## src/rtl/ifetch_queue.sv

```systemverilog
// Instruction prefetch queue between IM and decode; issues sequential reads and handles redirect flush and start/stop run control.
// Latency: fetch-to-decode 2 cycles, or 1 cycle when built with IFQ_BYPASS_EN (response bypasses an empty queue).
// Backpressure: reads stop once stored + in-flight entries reach DEPTH; decode drains with deq, redirect flushes.
module ifetch_queue #(
    parameter int DATA_WIDTH = 16,
    parameter int ADDR_WIDTH = 8,
    parameter int DEPTH      = 4,
    parameter int CNT_WIDTH  = $clog2(DEPTH + 1)
) (
    input  logic                  clk,
    input  logic                  rst,
    input  logic                  start,
    input  logic                  stop,
    input  logic                  redirect,
    input  logic [ADDR_WIDTH-1:0] redirect_addr,
    output logic [ADDR_WIDTH-1:0] im_addr,
    output logic                  im_rd,
    input  logic [DATA_WIDTH-1:0] im_r_data,
    input  logic                  deq,
    output logic                  inst_valid,
    output logic [DATA_WIDTH-1:0] inst_o,
    output logic [ADDR_WIDTH-1:0] pc_o,
    output logic [CNT_WIDTH-1:0]  count,
    output logic                  halted
);

    localparam int PTR_W = (DEPTH > 1) ? $clog2(DEPTH) : 1;

    localparam logic [1:0] S_IDLE  = 2'd0;
    localparam logic [1:0] S_FETCH = 2'd1;
    localparam logic [1:0] S_HALT  = 2'd2;

    logic [1:0]            state;
    logic [ADDR_WIDTH-1:0] fetch_pc;
    logic [ADDR_WIDTH-1:0] inflight_pc;
    logic                  inflight;
    logic [DATA_WIDTH-1:0] q_data [DEPTH];
    logic [ADDR_WIDTH-1:0] q_pc   [DEPTH];
    logic [PTR_W-1:0]      head;
    logic [PTR_W-1:0]      tail;
    logic [CNT_WIDTH-1:0]  cnt;

    logic [CNT_WIDTH:0]    occupancy;
    logic                  issue;
    logic                  rsp;
    logic                  head_vld;
    logic                  byp_take;
    logic                  enq;
    logic                  pop;

    function automatic logic [PTR_W-1:0] ptr_inc(input logic [PTR_W-1:0] p);
        return (p == PTR_W'(DEPTH - 1)) ? '0 : p + 1'b1;
    endfunction

    // Space check uses registered occupancy only, so a same-cycle deq never frees a slot for issue.
    assign occupancy = {1'b0, cnt} + (CNT_WIDTH + 1)'(inflight);
    assign issue     = (state == S_FETCH) && !stop && !redirect &&
                       (occupancy < (CNT_WIDTH + 1)'(DEPTH));
    assign rsp       = inflight && !redirect;
    assign head_vld  = (cnt != '0);
    assign pop       = deq && !redirect && head_vld;

`ifdef IFQ_BYPASS_EN
    logic bypass_vld;
    assign bypass_vld = rsp && !head_vld;
    assign byp_take   = bypass_vld && deq;
    assign inst_valid = head_vld || bypass_vld;
    assign inst_o     = head_vld ? q_data[head] : (bypass_vld ? im_r_data   : '0);
    assign pc_o       = head_vld ? q_pc[head]   : (bypass_vld ? inflight_pc : '0);
`else
    assign byp_take   = 1'b0;
    assign inst_valid = head_vld;
    assign inst_o     = head_vld ? q_data[head] : '0;
    assign pc_o       = head_vld ? q_pc[head]   : '0;
`endif

    assign enq     = rsp && !byp_take;
    assign im_rd   = issue;
    assign im_addr = fetch_pc;
    assign count   = cnt;
    assign halted  = (state == S_HALT) && !head_vld && !inflight;

    always_ff @(posedge clk or posedge rst) begin
        if (rst) begin
            state       <= S_IDLE;
            fetch_pc    <= '0;
            inflight    <= 1'b0;
            inflight_pc <= '0;
            head        <= '0;
            tail        <= '0;
            cnt         <= '0;
        end else begin
            case (state)
                S_IDLE:  if (start) state <= S_FETCH;
                S_FETCH: if (stop)  state <= S_HALT;
                S_HALT:  state <= S_HALT;
                default: state <= S_IDLE;
            endcase

            if (redirect)
                fetch_pc <= redirect_addr;
            else if (issue)
                fetch_pc <= fetch_pc + 1'b1;

            inflight <= issue;
            if (issue)
                inflight_pc <= fetch_pc;

            if (redirect) begin
                head <= '0;
                tail <= '0;
                cnt  <= '0;
            end else begin
                if (enq) tail <= ptr_inc(tail);
                if (pop) head <= ptr_inc(head);
                case ({enq, pop})
                    2'b10:   cnt <= cnt + 1'b1;
                    2'b01:   cnt <= cnt - 1'b1;
                    default: cnt <= cnt;
                endcase
            end
        end
    end

    // Storage is not reset: entries are only observed once count marks them valid.
    always_ff @(posedge clk) begin
        if (enq) begin
            q_data[tail] <= im_r_data;
            q_pc[tail]   <= inflight_pc;
        end
    end

endmodule
```

## config.mk

```make
export PLATFORM = ihp-sg13g2
export DESIGN_NAME = ifetch_queue
export DESIGN_NICKNAME = d
export VERILOG_FILES = /design/src/rtl/ifetch_queue.sv
export SDC_FILE = /design/constraint.sdc
export NUM_CORES = 1
export LEC_CHECK = 0
export BUFFER_PORTS_ARGS = -buffer_cell sg13g2_buf_2
export CAP_MARGIN = 20
export CORE_MARGIN = 20
export CORE_UTILIZATION = 60
export CTS_BUF_LIST = sg13g2_buf_8
export DETAILED_ROUTE_END_ITERATION = 10
export PLACE_DENSITY = 0.84
export SYNTH_ARGS = -nofsm -noshare
export SYNTH_HDL_FRONTEND = slang
export SYNTH_SLANG_ARGS = --single-unit
```

## constraint.sdc

```tcl
create_clock -name clk -period 1.9 [get_ports clk]
set_clock_uncertainty 0.2 [all_clocks]
set_input_delay 0.38 -clock clk [delete_from_list [all_inputs] [get_ports clk]]
set_output_delay 0.38 -clock clk [all_outputs]
set_load 0.1 [all_outputs]
```

==> results.yml, run 1 <==
outcome:
  violations: "max-fanout violations"
  status: "finished with violations"
yosys:
  yosys_warnings: 1
  seq_area_frac_synth_pct: 57.81
  yosysMostFrequentCell: "dfrbpq_1"
  synth_area_leaders: "dfrbpq_1 (58%), mux2_1 (18%), mux4_1 (8.8%)"
  synth_area_per_cell_sq_um: 26.37
  synth_area_sq_um: 10340
  syn_inst: 392
  yosys-top-cells-count: "dfrbpq_1 (122), mux2_1 (105), and2_1 (26)"
  synthFlopType: "dfrbpq_1"
  yosysTopAreaCellShare_pct: 57.81
  yosysTopAreaCell: "dfrbpq_1"
  ys_ff_latch: 122
  synth.distinct_cells: 31
detailed_routing:
  drc: 0
  metal4_wirelength_um: 255
  dr.pass1.iters: 4
  wl_metal2_mm: 9.754
  metal3_wirelength_mm: 7.595
  num_vias: 3603
  postRouteAntennaNets: 0
  drtIter0Drc: 127
  wl_per_cell_um: 28.35
  viasPerCell: 5.802
  routed_wl_mm: 17.61
global_route:
  grt.busiest_layer: "Metal2"
  gr-usage-metal4_pct: 0.07867
  grt_use_metal3_pct: 13.00
  grt.overflow.total: 0
  grt_pass1_vias: 4029
  antenna_found_initial: 0
  grt_pass1_wl_mm: 27.32
  grt.total_usage_pct: 8.267
  grt_max_degree: 17
  grt.metal2_usage_pct: 20.91
power:
  vdd_drop_max_mv: 8.239
  powerDensity_nw_per_um2: 655.6
  p_int_w: 0.006743
  power_w: 0.008582
  seq_power_share_pct: 50.5
  p_sw_w: 0.001838
  p_leak_nw: 350.2
  power_frac_clock_pct: 32.1
  swShare_pct: 21.42
  p_comb_share_pct: 17.3
critical_path:
  crit_arrival_ns: 1.24
  crit_path_start_kind: "flop"
  cpMostUsedCell: "buf_4"
  path_class: "reg2out"
  critPathCaptureType: "primary output"
  path_delay_family: "buffers and inverters"
  cp.required_ns: 1.32
  slowest_delay_ns: 0.24
  slowest_stage: "mux4_1"
  worstPathMaxFanout: 6
  crit_buf_inv: 3
  crit_chain: "buf_4 -> buf_2 -> mux4_1 -> and2_1 -> buf_4"
clock_network:
  cts_hold_buf: 0
  ctsRootBufferMaster: "buf_8"
  clk_latency_ns: 0.29
  htreeDepth: 5
  cts_buffer_depth: 3
  cts_sinks: 122
  cts_buffers: 49
  clk_pin_slew_ns: 0.02
  tritoncts: "built"
layout:
  finalInstanceArea_sq_um: 13090
  nets: 646
  antennaDiodeCount: 0
  drive_above_1_share_pct: 24.15
  area_growth_syn_to_layout_pct: 26.62
timing:
  rsz0062_at_grt: "no"
  slew_headroom_pct: 87.74
  min_period_over_period_pct: 95.95
  finalMaxSlewViolations: 0
  max_freq_ghz: 0.5485
  hold_viol: 0
  finalSetupViolCount: 0
  drv_fanout: 1
  fin_crit_ns: 1.823
  tns_ns: 0
  worst_pin_slew_ns: 0.3075
floorplan:
  initial_core_util_pct: 61.39
  die_h_um: 171.3
  rows: 34
  dieWidth_um: 171.3
  tap_cells: 0
  core_sq_um: 16840
  die_area_sq_um: 29330
  pin_count: 68
run:
  maxCapViolCount: 0
placement:
  place.port_buffers: 67
  hpwl_mm: 12.36
  finalWeightedCongestion: 0.5278
  placed_cell_area_sq_um: 11820
hold_path:
  min_path_type: "in2reg"
[repair_timing]
item / 4_1_cts / 5_1_grt
resized for setup: 10 / 6
setup buffers: 0 / 0
cloned: 0 / 0
setup endpoints to repair: 20 / 13
[power groups by stage]
stage / registers [W] / logic [W] / clock network, W
after floorplan: 0.00437 / 0.00107 / 0
after global placement: 0.00434 / 0.00143 / 0
after detailed placement: 0.00436 / 0.00145 / 0
after CTS: 0.00434 / 0.00148 / 0.00277
after global routing: 0.00437 / 0.00157 / 0.00290
final: 0.00434 / 0.00149 / 0.00276
[layer usage]
metal	part of all wire, %	vias up
Metal2	55	1658
Metal1	-	1897
Metal5	0	-
Metal4	1.4	0
Metal3	43	48
[cell type report]
type	instances	area, sq um
Sequential cell	122	5982
Clock inverter	7	38.10
Inverter	5	27.22
Tie cell	96	696.7
Timing Repair Buffer	105	1277
Clock buffer	49	1156
Fill cell	603	3750
Multi-Input combinational cell	237	3914
[registers in the layout, indices dropped and copies added (netlist names)]
signal       count
tail             2
head             2
count            3
q_data          64
im_addr          8
inflight         1
inflight_pc      8
q_pc            32
state            2
[final timing paths]
path	cells past startpoint	slack, ns	startpoint	endpoint
setup / recovery	5	0.08	head[0]$_DFFE_PP0P_	inst_o[0]
hold / removal	3	0.06	redirect_addr[3]	im_addr[3]$_DFFE_PP0P_
setup reg to reg	5	0.39	inflight$_DFF_PP0_	q_data[0][9]$_DFFE_PP_
hold reg to reg	1	0.08	state[1]$_DFFE_PP0P_	state[0]$_DFFE_PP0P_
max in group asynchronous	3	0.96	rst	inflight$_DFF_PP0_
min in group asynchronous	2	0.27	rst	tail[1]$_DFFE_PP0P_
[tightest hold or removal path, stage by stage]
cell and delay [ns]:
buf_2 0.06, nand2_1 0.04, o21ai_1 0.04
[cells by family after synthesis]
| logic type | Yosys count | share of synthesized area (%) |
|---|---|---|
| AOI/OAI and AO/OA | 13 | 1.141 |
| xor gates and xnor gates | 11 | 1.544 |
| buffers and inverters | 32 | 4.545 |
| DFF | 122 | 57.81 |
| muxes | 129 | 27.27 |
| other | 1 | 0.07020 |
| and+or+nand+nor | 84 | 7.617 |
[stage by stage]
| step | instances | hold WS (ns) | util, % | worst slack, ns |
|---|---|---|---|---|
| after floorplan | 487 | 0.05096 | - | -0.01494 |
| after global placement | 565 | 0.06418 | 70.17 | 0.2818 |
| after detailed placement | 565 | 0.07114 | 70.17 | 0.2521 |
| after CTS | 621 | 0.04730 | 77.58 | 0.01513 |
| after global routing | 621 | 0.05352 | 77.73 | 0.003750 |
| final | 621 | 0.05901 | 77.73 | 0.07687 |
[layout by cell type, fill, tap and decap left out, drive strengths merged]
cell type and count:
nor3 3, and3 3, mux4 24, and4 1, mux2 105, dfrbpq 122
inv 12, or4 3, xnor2 4, nand3b 2, buf 154, tiehi 96
nor2b 3, and2 26, nand2 13, nand3 7, nor4 2, nand2b 3
nor2 13, nand4 4, o21ai 9, xor2 7, or3 1, a21oi 4
(Power assumes the default switching activity.)
==> inputs of run 2 (changes only) <==
CORE_UTILIZATION = 30   (was 60)
PLACE_DENSITY = not set   (was 0.84)
==> run 2 against run 1 <==
  * The flow still finishes with violations (max-fanout violations)
  * Final area increased by 0.15%
  * Flip-flop and latch count unchanged
  * Global-route usage fell by 3.2 points
  * Register-to-register slack got worse by 0.07 ns
  * First-iteration DRC count fell by 13%
  * Total power about the same
  * Utilization is 39 points lower
  * Maximum frequency is 0.38% lower
  * Via count down 1.1%
  * Hold slack worse by 0.010 ns
  * Non-clock buffer count is 2 lower
  * Count of clock-buffer cells in the layout is the same
  * Largest power group unchanged
==> results.yml, run 2 (synthesized netlist as in run 1, its figures left out) <==
detailed_routing:
  num_vias: 3562
  wl_per_cell_um: 30.65
  routed_wl_mm: 18.97
  drtIter0Drc: 111
  postRouteAntennaNets: 0
  metal3_wirelength_mm: 8.814
  metal4_wirelength_um: 252
  drc: 0
  dr.pass1.iters: 4
  wl_metal2_mm: 9.897
  viasPerCell: 5.754
power:
  p_leak_nw: 1377
  swShare_pct: 21.46
  power_frac_clock_pct: 32.2
  p_sw_w: 0.001842
  p_int_w: 0.006741
  powerDensity_nw_per_um2: 654.8
  vdd_drop_max_mv: 4.951
  p_comb_share_pct: 17.3
  seq_power_share_pct: 50.5
critical_path:
  critPathCaptureType: "primary output"
  crit_buf_inv: 3
  critical_path_depth: 5
  crit_path_start_kind: "flop"
  r2r_start: "inflight$_DFF_PP0_"
  crit_arrival_ns: 1.25
  crit_chain: "or3_1 -> buf_8 -> buf_2 -> and2_1 -> buf_2"
  rrSetupSlack_ns: 0.32
  path_delay_family: "buffers and inverters"
  worstPathMaxFanout: 8
  cpMostUsedCell: "buf_2"
  path_class: "reg2out"
  critPathLaunch: "count[0]$_DFFE_PP0P_"
  cp-endpoint: "inst_o[7]"
  r2r_cells: 5
  cp.required_ns: 1.32
  slowest_delay_ns: 0.22
  slowest_stage: "or3_1"
  regToRegEndpoint: "q_data[1][7]$_DFFE_PP_"
placement:
  finalWeightedCongestion: 0.5099
  placed_cell_area_sq_um: 11800
  hpwl_mm: 14.18
  place.port_buffers: 67
hold_path:
  min_path_type: "in2reg"
floorplan:
  pin_count: 68
  die_area_sq_um: 50910
  rows: 48
  initial_core_util_pct: 30.75
  core_sq_um: 33620
  die_h_um: 225.6
  dieWidth_um: 225.6
  tap_cells: 0
global_route:
  grt_pass1_vias: 3965
  grt.overflow.total: 0
  grt_pass1_wl_mm: 29.21
  antenna_found_initial: 0
  grt_max_degree: 17
  grt.total_usage_pct: 5.079
clock_network:
  clk_latency_ns: 0.30
  cts_buffers: 49
  ctsRootBufferMaster: "buf_8"
  clk_pin_slew_ns: 0.02
  htreeDepth: 5
  post-cts-setup-buffer-count: 0
  cts_hold_buf: 0
  cts_buffer_depth: 3
  tritoncts: "built"
  cts_sinks: 122
outcome:
  status: "finished with violations"
  violations: "max-fanout violations"
layout:
  drive_above_1_share_pct: 24.39
  largest_reg_flops: 64
  top_regs: "q_data: 64 flops, q_pc: 32 flops"
  final_common_cell: "dfrbpq_1"
  top_register: "q_data"
  finalInstanceArea_sq_um: 13110
  final_util_pct: 39.00
  nets: 644
  antennaDiodeCount: 0
  area_growth_syn_to_layout_pct: 26.82
  layout_common_cells: "dfrbpq_1 (119), mux2_1 (105), tiehi (96)"
timing:
  drv_fanout: 1
  worst_pin_slew_ns: 0.3347
  tns_ns: 0
  hold_viol: 0
  hold_ws_ns: 0.04881
  min_period_over_period_pct: 96.32
  max_freq_ghz: 0.5464
  rsz0062_at_grt: "yes"
  slew_headroom_pct: 86.65
  fin_crit_ns: 1.830
  finalSetupViolCount: 0
  finalMaxSlewViolations: 0
run:
  maxCapViolCount: 0
==> run 2: cell count changes in the layout (fill, tap and decap cells not counted) <==
cell	delta
buf_1	-4
buf_16	-1
buf_2	-8
buf_4	+10
buf_8	+1
or3_1	+1
or3_2	-1
==> run 2: through the flow <==
stage	power (W)	setup WS (ns)	std cells
floorplan	0.005440	-0.01494	487
global placement	0.005784	0.2313	563
detailed placement	0.005827	0.1897	563
CTS	0.008610	0.0005583	619
global route	0.008887	-0.000008993	619
finish	0.008585	0.06986	619
==> run 2: what timing repair did <==
action	in CTS	in global routing
endpoints found under the setup margin	19	21
gates resized for setup	4	19
pin swaps	0	1
==> run 2: worst reg2reg max path, stage delays in order, from the launching register on <==
cell and delay, ns:
dfrbpq_1 0.20, buf_1 0.18, nand2b_1 0.12, nor3_1 0.29, buf_2 0.26, mux2_1 0.20
==> run 2: area by class of cell <==
type / count / area (sq um)
Timing Repair Buffer: 103 / 1299
Clock buffer: 49 / 1156
Multi-Input combinational cell: 237 / 3912
Clock inverter: 7 / 38.10
Inverter: 5 / 27.22
Sequential cell: 122 / 5982
Fill cell: 2010 / 20510
Tie cell: 96 / 696.7
==> run 2: how the worst min path moves through the flow <==
stage / cells after the start / to / from / slack, ns
after floorplan: 1 / state[0]$_DFFE_PP0P_ / state[1]$_DFFE_PP0P_ / 0.05
after global placement: 1 / state[0]$_DFFE_PP0P_ / state[1]$_DFFE_PP0P_ / 0.06
after detailed placement: 1 / state[0]$_DFFE_PP0P_ / state[1]$_DFFE_PP0P_ / 0.08
after CTS: 3 / im_addr[1]$_DFFE_PP0P_ / redirect_addr[1] / 0.03
after global routing: 3 / im_addr[1]$_DFFE_PP0P_ / redirect_addr[1] / 0.03
final: 3 / im_addr[1]$_DFFE_PP0P_ / redirect_addr[1] / 0.05
==> run 2: power groups by stage <==
stage,combinational (W),clock [W],sequential (W)
2_1_floorplan,0.00107,0,0.00437
3_5_place_dp,0.00146,0,0.00437
6_report,0.00149,0.00276,0.00434
5_1_grt,0.00158,0.00293,0.00438
4_1_cts,0.00147,0.00280,0.00434
3_3_place_gp,0.00145,0,0.00434
==> run 2: layer usage <==
| layer | track usage [%] | vias to the layer above | share of wire (%) |
|---|---|---|---|
| Metal5 | 0 | - | 0.032 |
| Metal4 | 0.1549 | 2 | 1.3 |
| Metal3 | 8.556 | 38 | 46 |
| Metal2 | 11.98 | 1635 | 52 |
| Metal1 | - | 1887 | - |
